<file path="src/rtl/pll_seq_ctrl_if.sv">
// Configuration request bus plus the PLL dynamic-config port (PLLSTB/PLLWE/PLLADDR/PLLDATI/PLLDATO/PLLACK).
// The master side is the sequencer; the slave side is the requester and the PLL.
interface pll_seq_ctrl_if;
  logic       cfg_req;
  logic       cfg_we;
  logic [4:0] cfg_addr;
  logic [7:0] cfg_wdata;
  logic [7:0] cfg_rdata;
  logic       cfg_done;
  logic       cfg_err;
  logic       pll_stb;
  logic       pll_we;
  logic [4:0] pll_addr;
  logic [7:0] pll_dati;
  logic [7:0] pll_dato;
  logic       pll_ack;

  modport master (
    input  cfg_req, cfg_we, cfg_addr, cfg_wdata, pll_dato, pll_ack,
    output cfg_rdata, cfg_done, cfg_err, pll_stb, pll_we, pll_addr, pll_dati
  );

  modport slave (
    output cfg_req, cfg_we, cfg_addr, cfg_wdata, pll_dato, pll_ack,
    input  cfg_rdata, cfg_done, cfg_err, pll_stb, pll_we, pll_addr, pll_dati
  );
endinterface

</file>
<file path="src/rtl/pll_seq_ctrl.sv">
// PLL bring-up sequencer: reset hold, lock qualification with timeout/retry, lock-loss
// recovery, and arbitration of single configuration accesses while the PLL is running.
module pll_seq_ctrl #(
  parameter int RST_HOLD     = 16,
  parameter int LOCK_STABLE  = 8,
  parameter int LOCK_TIMEOUT = 4096,
  parameter int ACK_TIMEOUT  = 15
) (
  input  logic       clk_10M_ref,
  input  logic       rst_n,
  input  logic       pll_lock,
  output logic       pll_rst,
  output logic       pll_clk_en,
  output logic       pll_ready,
  output logic       lock_fail,
  output logic [7:0] lost_cnt,
  output logic       busy,
  pll_seq_ctrl_if.master bus
);
  localparam int SW = $clog2(LOCK_STABLE + 1);
  localparam int WW = $clog2(LOCK_TIMEOUT + 1);
  localparam int AW = $clog2(ACK_TIMEOUT + 1);
  localparam logic [7:0]    HOLD_LAST = 8'(RST_HOLD - 1);
  localparam logic [SW-1:0] STAB_N    = SW'(LOCK_STABLE);
  localparam logic [WW-1:0] WAIT_LAST = WW'(LOCK_TIMEOUT - 1);
  localparam logic [AW-1:0] ACK_LAST  = AW'(ACK_TIMEOUT - 1);

  typedef enum logic [1:0] {HOLD, WAIT_LOCK, RUN, ACCESS} state_t;

  state_t        state, state_nxt;
  logic [1:0]    lock_sync;
  logic          lock_s;
  logic [7:0]    hold_cnt;
  logic [SW-1:0] stab_cnt;
  logic [WW-1:0] wait_cnt;
  logic [AW-1:0] acc_cnt;
  logic          take, rej, fin_ok, fin_to, tmo, loss, run_nxt;

  always_ff @(posedge clk_10M_ref) begin
    if (!rst_n) lock_sync <= 2'b00;
    else        lock_sync <= {lock_sync[0], pll_lock};
  end
  assign lock_s = lock_sync[1];

  always_ff @(posedge clk_10M_ref) begin
    if (!rst_n) state <= HOLD;
    else        state <= state_nxt;
  end

  // Lock loss beats a same-cycle request; an ACCESS completion beats a request that arrives with it.
  always_comb begin
    state_nxt = state;
    take      = 1'b0;
    rej       = 1'b0;
    fin_ok    = 1'b0;
    fin_to    = 1'b0;
    tmo       = 1'b0;
    loss      = 1'b0;
    case (state)
      HOLD: begin
        rej = bus.cfg_req;
        if (hold_cnt == HOLD_LAST) state_nxt = WAIT_LOCK;
      end
      WAIT_LOCK: begin
        rej = bus.cfg_req;
        if (stab_cnt == STAB_N) begin
          state_nxt = RUN;
        end else if (wait_cnt == WAIT_LAST) begin
          state_nxt = HOLD;
          tmo       = 1'b1;
        end
      end
      RUN: begin
        if (!lock_s) begin
          state_nxt = HOLD;
          loss      = 1'b1;
          rej       = bus.cfg_req;
        end else if (bus.cfg_req) begin
          state_nxt = ACCESS;
          take      = 1'b1;
        end
      end
      ACCESS: begin
        if (bus.pll_ack) begin
          fin_ok    = 1'b1;
          state_nxt = bus.pll_we ? HOLD : RUN;
        end else if (acc_cnt == ACK_LAST) begin
          fin_to    = 1'b1;
          state_nxt = RUN;
        end else begin
          rej = bus.cfg_req;
        end
      end
      default: state_nxt = HOLD;
    endcase
  end

  // Every counter restarts from zero whenever its state is (re)entered.
  always_ff @(posedge clk_10M_ref) begin
    if (!rst_n) begin
      hold_cnt <= '0;
      stab_cnt <= '0;
      wait_cnt <= '0;
      acc_cnt  <= '0;
    end else begin
      hold_cnt <= (state == HOLD && state_nxt == HOLD) ? hold_cnt + 8'd1 : '0;
      wait_cnt <= (state == WAIT_LOCK && state_nxt == WAIT_LOCK) ? wait_cnt + WW'(1) : '0;
      stab_cnt <= (state == WAIT_LOCK && state_nxt == WAIT_LOCK && lock_s) ? stab_cnt + SW'(1) : '0;
      acc_cnt  <= (state == ACCESS && state_nxt == ACCESS) ? acc_cnt + AW'(1) : '0;
    end
  end

  assign run_nxt = (state_nxt == RUN) || (state_nxt == ACCESS);

  // Outputs are flops fed from the next state so the PLL pins never see decode glitches.
  always_ff @(posedge clk_10M_ref) begin
    if (!rst_n) begin
      pll_rst       <= 1'b1;
      pll_clk_en    <= 1'b0;
      pll_ready     <= 1'b0;
      busy          <= 1'b1;
      lock_fail     <= 1'b0;
      lost_cnt      <= '0;
      bus.cfg_rdata <= '0;
      bus.cfg_done  <= 1'b0;
      bus.cfg_err   <= 1'b0;
      bus.pll_stb   <= 1'b0;
      bus.pll_we    <= 1'b0;
      bus.pll_addr  <= '0;
      bus.pll_dati  <= '0;
    end else begin
      pll_rst      <= (state_nxt == HOLD);
      pll_clk_en   <= run_nxt;
      pll_ready    <= run_nxt;
      busy         <= (state_nxt != RUN);
      bus.cfg_done <= rej | fin_ok | fin_to;
      bus.cfg_err  <= rej | fin_to;
      if (tmo) lock_fail <= 1'b1;
      if (loss && lost_cnt != 8'hFF) lost_cnt <= lost_cnt + 8'd1;
      if (fin_ok && !bus.pll_we) bus.cfg_rdata <= bus.pll_dato;
      // The PLL-side registers double as the captured request for the whole access.
      if (take) begin
        bus.pll_stb  <= 1'b1;
        bus.pll_we   <= bus.cfg_we;
        bus.pll_addr <= bus.cfg_addr;
        bus.pll_dati <= bus.cfg_wdata;
      end else if (state_nxt != ACCESS) begin
        bus.pll_stb  <= 1'b0;
        bus.pll_we   <= 1'b0;
        bus.pll_addr <= '0;
        bus.pll_dati <= '0;
      end
    end
  end
endmodule

</file>
<file path="src/flat_wrapper.sv">
// flat-port wrapper written by rule: the top's interface ports become plain ports
module pll_seq_ctrl_flat 
#(
  parameter int RST_HOLD     = 16,
  parameter int LOCK_STABLE  = 8,
  parameter int LOCK_TIMEOUT = 4096,
  parameter int ACK_TIMEOUT  = 15
)
  (clk_10M_ref, rst_n, pll_lock, pll_rst, pll_clk_en, pll_ready, lock_fail, lost_cnt, busy, bus_cfg_req, bus_cfg_we, bus_cfg_addr, bus_cfg_wdata, bus_pll_dato, bus_pll_ack, bus_cfg_rdata, bus_cfg_done, bus_cfg_err, bus_pll_stb, bus_pll_we, bus_pll_addr, bus_pll_dati);
  pll_seq_ctrl_if bus_i ();
  input  logic clk_10M_ref;
  input  logic rst_n;
  input  logic pll_lock;
  output logic pll_rst;
  output logic pll_clk_en;
  output logic pll_ready;
  output logic lock_fail;
  output logic [7:0] lost_cnt;
  output logic busy;
  input wire logic [$bits(bus_i.cfg_req)-1:0] bus_cfg_req;
  input wire logic [$bits(bus_i.cfg_we)-1:0] bus_cfg_we;
  input wire logic [$bits(bus_i.cfg_addr)-1:0] bus_cfg_addr;
  input wire logic [$bits(bus_i.cfg_wdata)-1:0] bus_cfg_wdata;
  input wire logic [$bits(bus_i.pll_dato)-1:0] bus_pll_dato;
  input wire logic [$bits(bus_i.pll_ack)-1:0] bus_pll_ack;
  output wire logic [$bits(bus_i.cfg_rdata)-1:0] bus_cfg_rdata;
  output wire logic [$bits(bus_i.cfg_done)-1:0] bus_cfg_done;
  output wire logic [$bits(bus_i.cfg_err)-1:0] bus_cfg_err;
  output wire logic [$bits(bus_i.pll_stb)-1:0] bus_pll_stb;
  output wire logic [$bits(bus_i.pll_we)-1:0] bus_pll_we;
  output wire logic [$bits(bus_i.pll_addr)-1:0] bus_pll_addr;
  output wire logic [$bits(bus_i.pll_dati)-1:0] bus_pll_dati;
  assign bus_i.cfg_req = bus_cfg_req;
  assign bus_i.cfg_we = bus_cfg_we;
  assign bus_i.cfg_addr = bus_cfg_addr;
  assign bus_i.cfg_wdata = bus_cfg_wdata;
  assign bus_i.pll_dato = bus_pll_dato;
  assign bus_i.pll_ack = bus_pll_ack;
  assign bus_cfg_rdata = bus_i.cfg_rdata;
  assign bus_cfg_done = bus_i.cfg_done;
  assign bus_cfg_err = bus_i.cfg_err;
  assign bus_pll_stb = bus_i.pll_stb;
  assign bus_pll_we = bus_i.pll_we;
  assign bus_pll_addr = bus_i.pll_addr;
  assign bus_pll_dati = bus_i.pll_dati;
  pll_seq_ctrl #(.RST_HOLD(RST_HOLD), .LOCK_STABLE(LOCK_STABLE), .LOCK_TIMEOUT(LOCK_TIMEOUT), .ACK_TIMEOUT(ACK_TIMEOUT)) u_core (.clk_10M_ref(clk_10M_ref), .rst_n(rst_n), .pll_lock(pll_lock), .pll_rst(pll_rst), .pll_clk_en(pll_clk_en), .pll_ready(pll_ready), .lock_fail(lock_fail), .lost_cnt(lost_cnt), .busy(busy), .bus(bus_i));
endmodule
</file>
<file path="config.mk">
export PLATFORM = asap7
export DESIGN_NAME = pll_seq_ctrl_flat
export DESIGN_NICKNAME = d
export VERILOG_FILES = /design/src/rtl/pll_seq_ctrl_if.sv /design/src/rtl/pll_seq_ctrl.sv /design/src/flat_wrapper.sv
export SDC_FILE = /design/constraint.sdc
export NUM_CORES = 1
export LEC_CHECK = 0
export BUFFER_PORTS_ARGS = -buffer_cell BUFx3_ASAP7_75t_R
export CAP_MARGIN = 20
export CORE_AREA = 1 1 8 11.6
export CORNER = BC
export DETAILED_ROUTE_END_ITERATION = 8
export DIE_AREA = 0 0 9 12.6
export PLACE_DENSITY = 0.86
export SLEW_MARGIN = 5
export SYNTH_ARGS = -nofsm -noshare
export SYNTH_HDL_FRONTEND = slang
export SYNTH_SLANG_ARGS = --single-unit
</file>
<file path="constraint.sdc">
# times in ps, capacitances in fF
create_clock -name clk_10M_ref -period 355 [get_ports clk_10M_ref]
set_input_delay 71 -clock clk_10M_ref [delete_from_list [all_inputs] [get_ports clk_10M_ref]]
set_output_delay 71 -clock clk_10M_ref [all_outputs]
set_load 5 [all_outputs]
</file>
; After elaboration in Yosys (flattened, before gate mapping)
; Cells that the tools add are included.
[totals]
wordCells = 88
input_bits = 27
out_inout_bits = 38
register_bits = 70
[classes]
n_reduce_logical = 16
eq_ne = 13
n_addsub = 5
muxes = 33
bitwise = 3
[ops]
columns = op, n
row1 = 1-bit 2-to-1 mux, 19
row2 = "8-bit by 1-bit adder with 8-bit output, second input constant", 2
row3 = 2-bit 2-to-1 mux, 8
row4 = 8-bit 2-to-1 mux, 2
row5 = "13-bit by 1-bit adder with 13-bit output, second input constant", 1
row6 = "13-bit by 12-bit == test with 1-bit output, second input constant", 1
row7 = 5-bit 2-to-1 mux, 2
row8 = "4-bit by 1-bit adder with 4-bit output, second input constant", 2
row9 = "2-bit == test, second input constant", 4
row10 = "4-bit == test, second input constant", 2
row11 = "8-bit by 4-bit == test with 1-bit output, second input constant", 1
row12 = "8-bit != test, second input constant", 1
row13 = 2-bit case mux with 4 select lines, 1
row14 = 2-bit AND reduction, 4
row15 = 1-bit logical AND, 6
row16 = "2-bit by 1-bit == test with 1-bit output, second input constant", 2
row17 = 2-bit zero test, 2
row18 = "2-bit != test, second input constant", 2
row19 = 1-bit OR, 3
row20 = 1-bit case mux with 3 select lines, 1
row21 = 2-bit nonzero test, 1
row22 = 2-bit OR reduction, 1
row23 = 1-bit zero test, 1
row24 = 1-bit logical OR, 1

; Logic depth before layout (Yosys ltp)
; Gate-level depths: netlist (run 1).
[depth]
depth_word = 8
ltp_mapped = 8

; Worst setup path before layout (run 1)
; No wires, ideal clock.
[synth_path]
path_type = reg-to-reg
start = register u_core.wait_cnt[0]
end = register u_core.pll_rst
t_arrival_ps = 196.7
stages_incl_launch_ff = 8
n_path_buf = 2
setup_ps = 14.3
path_slack_ps = 144.0
required_ps = 340.7
period_less_slack_ps = 211.0
cell_sequence = DFFHQNx1 > OR5x1 > OR5x1 > BUFx3 > NOR2x2 > NOR3x2 > BUFx6f > AOI211x1
[synth_via]
elab_chain_cells = 5
[synth_rtl]
columns = item, line_no
row1 = "start, declared", pll_seq_ctrl.sv:35  ; logic [WW-1:0] wait_cnt;
row2 = "start signal, assigned", pll_seq_ctrl.sv:107  ; wait_cnt <= (state == WAIT_LOCK && state_nxt == WAIT_LOCK) ? wait_cnt + WW'(1) : '0;
row3 = 13-bit by 12-bit == test with 1-bit output, pll_seq_ctrl.sv:68  ; end else if (wait_cnt == WAIT_LAST) begin
row4 = 2-bit 2-to-1 mux, pll_seq_ctrl.sv:68
row5 = 2-bit 2-to-1 mux, pll_seq_ctrl.sv:66  ; if (stab_cnt == STAB_N) begin
row6 = 2-bit case mux with 4 select lines, pll_seq_ctrl.sv:59  ; case (state)
row7 = 2-bit zero test, pll_seq_ctrl.sv:132  ; pll_rst <= (state_nxt == HOLD);
row8 = "end signal, assigned", pll_seq_ctrl.sv:132
row9 = "end, declared", pll_seq_ctrl.sv:12  ; output logic pll_rst,
; Every way passes these cells.
; A chain may end at the register's enable or synchronous reset.

; Worst setup path after layout (run 1)
[layout_path]
start = register u_core.state[0]
end = register u_core.hold_cnt[4]
[layout_via]
elab_chain_cells = 6
word_cells_on_any_way = 15
[layout_rtl]
columns = item, line_no
row1 = "start, declared", pll_seq_ctrl.sv:30  ; state_t state, state_nxt;
row2 = "start signal, assigned", pll_seq_ctrl.sv:47  ; else state <= state_nxt;
row3 = 2-bit 2-to-1 mux (on tied branches), "pll_seq_ctrl.sv:87, pll_seq_ctrl.sv:78, pll_seq_ctrl.sv:68"
row4 = 2-bit 2-to-1 mux (on tied branches), "pll_seq_ctrl.sv:84, pll_seq_ctrl.sv:74, pll_seq_ctrl.sv:66"
row5 = 2-bit case mux with 4 select lines, pll_seq_ctrl.sv:59
row6 = 2-bit zero test, pll_seq_ctrl.sv:106  ; hold_cnt <= (state == HOLD && state_nxt == HOLD) ? hold_cnt + 8'd1 : '0;
row7 = 1-bit logical AND (*), pll_seq_ctrl.sv:106
row8 = 2-bit AND reduction (no line) (*), --
row9 = "end signal, assigned", pll_seq_ctrl.sv:106
row10 = "end, declared", pll_seq_ctrl.sv:33  ; logic [7:0] hold_cnt;
; Every way passes the cells marked *; elsewhere a longest branch is shown, timed or not.

==> impl_metrics.env, run 1 <==
export IMPL_cts_repair_resized=0
export IMPL_drt_vias_per_instance=6.04
export IMPL_fin_tns_setup_ps=0
export IMPL_grt_pass1_vias=2746
export IMPL_clock_latency_ps=45
export IMPL_tritoncts="done"
export IMPL_rr_worst_depth=5
export IMPL_post_route_period_util=0.700
export IMPL_die_x_um=9
export IMPL_m3WireLength_um=351
export IMPL_register_area_um2=20.1
export IMPL_pin_count=65
export IMPL_finalNetCount=391
export IMPL_power_density_mw_per_mm2=11100
export IMPL_drive_gt1_frac=0.401
export IMPL_port_buffers=64
export IMPL_r2r_end="u_core.hold_cnt[4]"
export IMPL_cts_root_buf="BUFx2"
export IMPL_maxSlewHeadroom=0.684
export IMPL_outcome="finished clean"
export IMPL_drt_pre_antenna_iters=4
export IMPL_drtIter0Drc=58
export IMPL_crit_start="u_core.state[0]"
export IMPL_start_util=0.583
export IMPL_fp_row_count=38
export IMPL_fin_worst_skew_ps=3.59
export IMPL_wl_m4_um=51
export IMPL_synth_cell_types=34
export IMPL_coreArea_um2=71.5
export IMPL_grt_max_degree=41
export IMPL_drt_m2_wl_um=244
export IMPL_place_congestion=0.525
export IMPL_htreeDepth=3
export IMPL_die_h_um=12.6
export IMPL_ys_ff_latch=69
export IMPL_cp_data_required_time_ps=392
export IMPL_leakagePower_nw=33.0
export IMPL_syn2layout_area_growth_pct=20.7
export IMPL_tightest_slew_ps=101
export IMPL_cp_arrival_ps=286
export IMPL_diodes=0
export IMPL_cp_endpoint="u_core.hold_cnt[4]"
export IMPL_r2r_start="u_core.state[0]"
export IMPL_hold_viol=0
export IMPL_rsz0062_at_grt="false"
export IMPL_ir_drop_mv=2.61
export IMPL_cts_setup_buffers=0
export IMPL_min_path_type="flip-flop to flip-flop"
export IMPL_clock_sinks=69
export IMPL_maxSlewViolCount=0
export IMPL_post_drt_wl_per_cell_um=1.53
export IMPL_cts_hold_buf=0
export IMPL_finalNonFillerCells=445
export IMPL_cp_max_fo=16
export IMPL_numCtsBuffers=9
export IMPL_synth_nets=332
export IMPL_cts_buffer_depth=2
export IMPL_yosysSeqAreaShare=0.483
export IMPL_drc=0
export IMPL_grt_pass1_wl_um=1160
export IMPL_start_kind="flip-flop"
export IMPL_endpoint_kind="flip-flop"
export IMPL_fmax_mhz=4020
export IMPL_avgSynthCellArea_um2=0.137
export IMPL_vias=2690
export IMPL_max_cap_violations=0
export IMPL_dieArea_um2=113
export IMPL_synthCells=305
export IMPL_multi_input_area_um2=18.2
export IMPL_grt_overflow_total=0
export IMPL_ys_warn_count=1
export IMPL_grtUsageTotal=0.0794
export IMPL_postRouteAntennaNets=0
export IMPL_synth_area_um2=41.6
export IMPL_reg2reg_slack_ps=106
export IMPL_clkTransAtPathRegs_ps=24
export IMPL_min_period_ps=249
export IMPL_hpwl_um=500
export IMPL_setup_viol=0
export IMPL_dp_cells=429
export IMPL_wl_um=682
export IMPL_criticalPathCategory="flip-flop to flip-flop"
export IMPL_n_fill_cell=334
[how the worst min path moves through the flow]
stage / startpoint / to / slack (ps) / cells after the start
floorplan: u_core.lock_sync[0] / u_core.lock_sync[1] / 33 / 1
detailed placement: u_core.lock_sync[0] / u_core.lock_sync[1] / 34 / 1
global route: pll_lock / u_core.lock_sync[0] / 31 / 2
CTS: u_core.lock_sync[0] / u_core.lock_sync[1] / 31 / 1
global placement: u_core.lock_sync[0] / u_core.lock_sync[1] / 34 / 1
finish: u_core.lock_sync[0] / u_core.lock_sync[1] / 31 / 1
[logic make-up after synthesis]
kind of cell,count (synthesis),synth area share
AO/OA/AOI/OAI,42,0.119
AND/OR/NAND/NOR,119,0.271
XOR/XNOR,12,0.0462
flip-flops,69,0.483
buffers and inverters,63,0.0798
[cells in the mapped netlist, drive strengths merged]
library cell  instances  area share
AND2                 28       0.059
AND3                 28       0.059
AND4                  6       0.015
AO21                  4      0.0084
AO32                 14       0.039
AOI21                 3      0.0084
AOI211                2      0.0084
BUF                  16       0.030
DFFHQN               69        0.48
INV                  47       0.050
NAND2                24       0.050
NAND3                 1      0.0039
NOR2                  3      0.0077
NOR3                  3       0.015
OA21                  2      0.0049
OA211                10       0.028
OA31                  1      0.0053
OAI21                 6       0.017
OR2                   7       0.016
OR3                  12       0.028
OR4                   5       0.013
OR5                   2      0.0056
XNOR2                 5       0.019
XOR2                  7       0.027
[area by class of cell]
class	count	share of cell area
inverters	47	0.0412
multi-input cells	173	0.362
flip-flops and latches	69	0.400
clock buffers	16	0.0409
well taps	76	0.0441
repair buffers	64	0.111
[layout by cell type, fill, tap and decap left out, types with 3 or more instances in the layout]
cell      count
OR4x1         4
BUFx12        5
AOI21x1       3
BUFx3        64
AND4x1        5
BUFx2         9
DFFHQNx1     69
OR3x1         9
AND3x1       28
AO32x1       14
AND2x2       28
OA211x2      10
OAI21x1       6
AO21x1        4
XNOR2x2       5
XOR2x2        7
INVx1        46
NAND2x1      24
OR2x2         5
[state kept, by name, indices dropped and copies added (netlist names), 4 cells and up]
name	count
u_core.wait_cnt	13
u_core.bus.cfg_rdata	8
u_core.bus.pll_dati	8
u_core.hold_cnt	8
u_core.lost_cnt	8
u_core.bus.pll_addr	5
u_core.acc_cnt	4
u_core.stab_cnt	4
[power by group]
group / switching (mW) / total [mW] / internal [mW]
sequential: 0.00192 / 0.295 / 0.293
combinational: 0.00795 / 0.0189 / 0.0110
clock: 0.101 / 0.243 / 0.142
total: 0.111 / 0.556 / 0.445
[through the flow]
step / util / setup slack (ps) / hold WS [ps] / power, mW / cell area, µm²
after CTS: 0.703 / 110 / 31.5 / 0.558 / 50.3
after detailed placement: 0.674 / 92.0 / 33.6 / 0.326 / 48.2
after floorplan: - / 144 / 32.7 / 0.316 / 41.6
after global routing: 0.703 / 99.6 / 31.3 / 0.569 / 50.3
after global placement: 0.674 / 95.9 / 33.5 / 0.325 / 48.2
final: 0.703 / 106 / 31.3 / 0.556 / 50.3
[worst max-delay path, stage by stage (launching register included)]
cell,delay [ps]
DFFHQNx1,62
NOR3x1,47
OA31x2,43
AOI211x1,19
AND4x1,41
AND3x1,24
[per-layer routing]
metal,vias to the layer above,part of all wire,track usage
M1,1127,-,-
M2,1398,0.36,0.156
M3,117,0.51,0.160
M4,48,0.075,0.0328
M5,0,0.051,0.0410
M6,0,0,0
M7,-,0,0
(Power assumes the default switching activity.)
==> run 2: changes to the inputs <==
- CORE_AREA: 1 1 8 11.6 -> 1 1 8.3 12
- DIE_AREA: 0 0 9 12.6 -> 0 0 9.3 13
- PLACE_DENSITY: 0.86 -> 0.81
- clock period: 355 -> 236 ps (I/O delays scaled with it)
==> run 2 against run 1 <==
Critical path depth unchanged. Clock power up 57%. Sequential share of layout area down 0.56 points. Utilization down 5.1 points. Sequential power up 51%. Worst setup slack worse by 83 ps. Combinational power up 54%. Global-route usage down 0.50 points. Register-to-register slack worse by 83 ps. Final area up 1.4%. Critical endpoint is now u_core.pll_rst. Largest cell class unchanged. Largest power group unchanged.
==> impl_metrics.env, run 2 (synthesis results as in run 1) <==
export IMPL_outcome="finished clean"
export IMPL_vias=2729
export IMPL_layout_common_cells="BUFx3, DFFHQNx1, INVx1, AND2x2, AND3x1"
export IMPL_fmax_mhz=4700
export IMPL_drc=0
export IMPL_endpoint_kind="flip-flop"
export IMPL_port_buffers=64
export IMPL_clock_latency_ps=47
export IMPL_grtUsageTotal=0.0744
export IMPL_final_common_cell="BUFx3"
export IMPL_criticalPathCategory="flip-flop to flip-flop"
export IMPL_rsz0062_at_grt="false"
export IMPL_drive_gt1_frac=0.409
export IMPL_cts_hold_buf=0
export IMPL_coreArea_um2=78.1
export IMPL_fin_tns_setup_ps=0
export IMPL_drt_pre_antenna_iters=4
export IMPL_diodes=0
export IMPL_pwr_share_comb=0.034
export IMPL_fp_row_count=40
export IMPL_die_x_um=9.30
export IMPL_hold_path_depth=2
export IMPL_grt_pass1_wl_um=1150
export IMPL_cts_buffer_depth=2
export IMPL_syn2layout_area_growth_pct=22.4
export IMPL_ir_drop_mv=5.13
export IMPL_seq_power_share=0.520
export IMPL_clock_sinks=69
export IMPL_drt_vias_per_instance=6.01
export IMPL_p_total_mw=0.856
export IMPL_clkTransAtPathRegs_ps=17
export IMPL_p_int_mw=0.685
export IMPL_cp_max_fo=18
export IMPL_place_congestion=0.551
export IMPL_maxSlewHeadroom=0.819
export IMPL_dieArea_um2=121
export IMPL_holdCritStartpoint="pll_lock"
export IMPL_cpPeakStageDelay_ps=53
export IMPL_cts_setup_buffers=0
export IMPL_die_h_um=13
export IMPL_swShare=0.199
export IMPL_cts_repair_resized=0
export IMPL_grt_overflow_total=0
export IMPL_reg2reg_slack_ps=23
export IMPL_largest_reg_flops=13
export IMPL_grt_pass1_vias=2708
export IMPL_min_to="u_core.lock_sync[0]"
export IMPL_post_drt_wl_per_cell_um=1.57
export IMPL_post_route_period_util=0.902
export IMPL_min_period_ps=213
export IMPL_top_register="u_core.wait_cnt"
export IMPL_max_cap_violations=0
export IMPL_fin_worst_skew_ps=3.22
export IMPL_drtIter0Drc=44
export IMPL_start_util=0.533
export IMPL_cp_data_required_time_ps=270
export IMPL_leakagePower_nw=33.9
export IMPL_hold_viol=0
export IMPL_cpMaxStageDelayCell="OR5x1"
export IMPL_cp_arrival_ps=247
export IMPL_numCtsBuffers=9
export IMPL_p_clk_frac=0.446
export IMPL_htreeDepth=3
export IMPL_crit_chain="OR5x1 > OR5x1 > NOR2x2 > NOR3x2 > AOI211x1"
export IMPL_finalNetCount=397
export IMPL_hpwl_um=526
export IMPL_postRouteAntennaNets=0
export IMPL_maxSlewViolCount=0
export IMPL_switching_power_mw=0.170
export IMPL_cts_root_buf="BUFx4"
export IMPL_r2r_start="u_core.wait_cnt[0]"
export IMPL_tightest_slew_ps=57.9
export IMPL_crit_top_cell="OR5x1"
export IMPL_wl_um=712
export IMPL_start_kind="flip-flop"
export IMPL_rr_worst_depth=5
export IMPL_power_density_mw_per_mm2=16800
export IMPL_r2r_end="u_core.pll_rst"
export IMPL_grt_max_degree=36
export IMPL_setup_viol=0
export IMPL_tritoncts="done"
export IMPL_pin_count=65
export IMPL_min_path_type="primary input to flip-flop"
==> run 2: cell types whose count changed in the layout (fill, tap and decap cells not counted) <==
cell    before  now
BUFx2        9    0
BUFx4        0    9
BUFx3       64   70
BUFx12       5    2
BUFx24       0    1
INVx3        0    1
==> run 2: routing by layer <==
metal / GRT usage / up-vias / wire length (µm)
M1: - / 1138 / -
M2: 0.142 / 1407 / 253
M3: 0.149 / 121 / 353
M4: 0.0286 / 61 / 47
M5: 0.0470 / 2 / 57
M6: 0 / 0 / 0
M7: 0 / - / 0
==> run 2: worst max path at each step <==
stage	startpoint	endpoint	slack (ps)	cells after the start
6_report	u_core.wait_cnt[0]	u_core.pll_rst	23	5
5_1_grt	u_core.wait_cnt[0]	u_core.pll_rst	16	5
4_1_cts	u_core.wait_cnt[0]	u_core.pll_rst	24	5
3_5_place_dp	u_core.wait_cnt[0]	u_core.wait_cnt[1]	24	5
3_3_place_gp	u_core.wait_cnt[0]	u_core.wait_cnt[1]	26	5
2_1_floorplan	u_core.wait_cnt[0]	u_core.pll_rst	25	7
==> run 2: metrics by stage <==
| step | worst slack, ps | area [µm²] | cells | util | hold slack (ps) |
|---|---|---|---|---|---|
| 3_5_place_dp | 23.7 | 48.8 | 439 | 0.625 | 34.2 |
| 2_1_floorplan | 25.0 | 41.6 | 305 | - | 32.7 |
| 6_report | 23.0 | 51.0 | 454 | 0.652 | 10.2 |
| 5_1_grt | 16.5 | 51.0 | 454 | 0.652 | 7.45 |
| 3_3_place_gp | 25.9 | 48.8 | 439 | 0.625 | 34.2 |
| 4_1_cts | 23.7 | 51.0 | 454 | 0.652 | 9.36 |
==> run 2: final cells by class <==
class,count,area [µm²]
flip-flops and latches,69,20.1
clock inverters,1,0.0729
fillers,410,27.2
clock buffers,14,2.06
repair buffers,70,6.12
well taps,80,2.33
multi-input cells,173,18.2
inverters,47,2.07
==> run 2: power by group through the flow <==
stage	Clock (mW)	Sequential, mW	Combinational [mW]
2_1_floorplan	0	0.461	0.0138
3_3_place_gp	0	0.461	0.0289
3_5_place_dp	0	0.461	0.0291
4_1_cts	0.385	0.445	0.0292
5_1_grt	0.398	0.445	0.0303
6_report	0.381	0.445	0.0291
==> run 2: critical path, delay by kind of cell (launching register included) <==
| family | cells | cell delay (ps) |
|---|---|---|
| AO/OA/AOI/OAI | 1 | 16 |
| flip-flops | 1 | 49 |
| AND/OR/NAND/NOR | 4 | 134 |
==> run 3: changes to the inputs <==
- BUFFER_PORTS_ARGS: -buffer_cell BUFx3_ASAP7_75t_R -> -buffer_cell BUFx4_ASAP7_75t_R
==> run 3 against run 2 <==
Count of clock-buffer cells in the layout did not move. Worst setup slack improved by 0.69 ps. Power fell by 5.2%. Clock power fell by 12%. Final cell count rose by 0.22%. Hold slack improved by 6.5 ps. Combinational power rose by 8.2%. Fmax rose by 0.33%. Final area rose by 1.3%. Via count barely moved. Critical path type unchanged.
==> impl_metrics.env, run 3 (synthesis results as in run 1) <==
export IMPL_outcome="finished clean"
export IMPL_ir_drop_mv=4.35
export IMPL_top_usage_layer="M3"
export IMPL_grtUsagem4=0.0317
export IMPL_diodes=0
export IMPL_fin_tns_setup_ps=0
export IMPL_die_h_um=13
export IMPL_endpoint_kind="flip-flop"
export IMPL_place_area_um2=49.8
export IMPL_min_period_ps=212
export IMPL_fin_worst_skew_ps=2.55
export IMPL_drt_pre_antenna_iters=3
export IMPL_maxSlewViolCount=0
export IMPL_grt_pass1_vias=2754
export IMPL_post_drt_wl_per_cell_um=1.58
export IMPL_clock_sinks=69
export IMPL_start_util=0.533
export IMPL_grt_max_degree=34
export IMPL_grt_pass1_wl_um=1170
export IMPL_largest_reg_flops=13
export IMPL_start_kind="flip-flop"
export IMPL_grt_overflow_total=0
export IMPL_post_route_period_util=0.899
export IMPL_top_register="u_core.wait_cnt"
export IMPL_reg2reg_slack_ps=24
export IMPL_fmax_mhz=4710
export IMPL_port_buffers=64
export IMPL_cp_arrival_ps=246
export IMPL_htreeDepth=3
export IMPL_tightest_slew_ps=62.4
export IMPL_tritoncts="done"
export IMPL_postRouteAntennaNets=0
export IMPL_place_congestion=0.543
export IMPL_criticalPathCategory="flip-flop to flip-flop"
export IMPL_use_m2=0.141
export IMPL_cts_hold_buf=0
export IMPL_dp_cells=439
export IMPL_dieArea_um2=121
export IMPL_setup_viol=0
export IMPL_cts_setup_buffers=0
export IMPL_drt_vias_per_instance=6.00
export IMPL_hold_viol=0
export IMPL_drtIter0Drc=30
export IMPL_power_density_mw_per_mm2=15700
export IMPL_cts_root_buf="BUFx4"
export IMPL_cts_repair_resized=0
export IMPL_fp_row_count=40
export IMPL_leakagePower_nw=34.0
export IMPL_rsz0062_at_grt="false"
export IMPL_p_total_mw=0.811
export IMPL_drc=0
export IMPL_syn2layout_area_growth_pct=24.0
export IMPL_cp_data_required_time_ps=269
export IMPL_grtUsageTotal=0.0760
export IMPL_fin_area_um2=51.6
export IMPL_die_x_um=9.30
export IMPL_pin_count=65
export IMPL_use_m3=0.156
export IMPL_vias=2731
export IMPL_finalNonFillerCells=455
export IMPL_layout_common_cells="BUFx4, DFFHQNx1, INVx1, AND2x2, AND3x1"
export IMPL_clkTransAtPathRegs_ps=17
export IMPL_coreArea_um2=78.1
export IMPL_drive_gt1_frac=0.411
export IMPL_clock_latency_ps=46
export IMPL_cts_buffer_depth=2
export IMPL_numCtsBuffers=9
export IMPL_hpwl_um=531
export IMPL_maxSlewHeadroom=0.805
export IMPL_wl_um=718
export IMPL_finalNetCount=397
export IMPL_max_cap_violations=0
export IMPL_min_path_type="primary input to flip-flop"
export IMPL_final_common_cell="BUFx4"
export IMPL_cp_max_fo=18
[run 3: critical path, stage by stage, from the launching register on]
cell and delay [ps]:
DFFHQNx1 47, OR5x1 36, OR5x1 53, NOR2x2 16
NOR3x2 30, AOI211x1 16
[run 3: area by class of cell]
class / count / area [µm²]
fillers: 401 / 26.5
flip-flops and latches: 69 / 20.1
clock buffers: 14 / 1.69
well taps: 80 / 2.33
inverters: 47 / 2.07
multi-input cells: 173 / 18.2
clock inverters: 2 / 0.146
repair buffers: 70 / 7.06
[run 3: routing by layer]
metal  share of wire  vias up  wire (µm)
M1                 -     1139          -
M2              0.35     1400        254
M3              0.50      131        356
M4             0.074       61         53
M5             0.074        0         53
M6                 0        0          0
M7                 0        -          0
[run 3: per-stage QoR]
stage               worst slack [ps]  hold slack (ps)   util
global placement                27.6             34.6  0.637
detailed placement              25.7             34.8  0.637
global route                    17.6             15.4  0.660
CTS                             24.6             16.7  0.660
floorplan                       25.0             32.7      -
finish                          23.7             16.7  0.660
[run 3: worst paths after layout]
path | startpoint | to | cells past startpoint
max | u_core.wait_cnt[1] | u_core.pll_rst | 5
min reg2reg | u_core.lock_sync[0] | u_core.lock_sync[1] | 1
min | pll_lock | u_core.lock_sync[0] | 2
max reg2reg | u_core.wait_cnt[1] | u_core.pll_rst | 5
[run 3: where the power goes]
group	switching (mW)	leakage, nW	total (mW)	internal, mW
combinational	0.0120	21.3	0.0315	0.0195
sequential	0.00294	11.3	0.445	0.442
clock	0.156	1.46	0.334	0.177
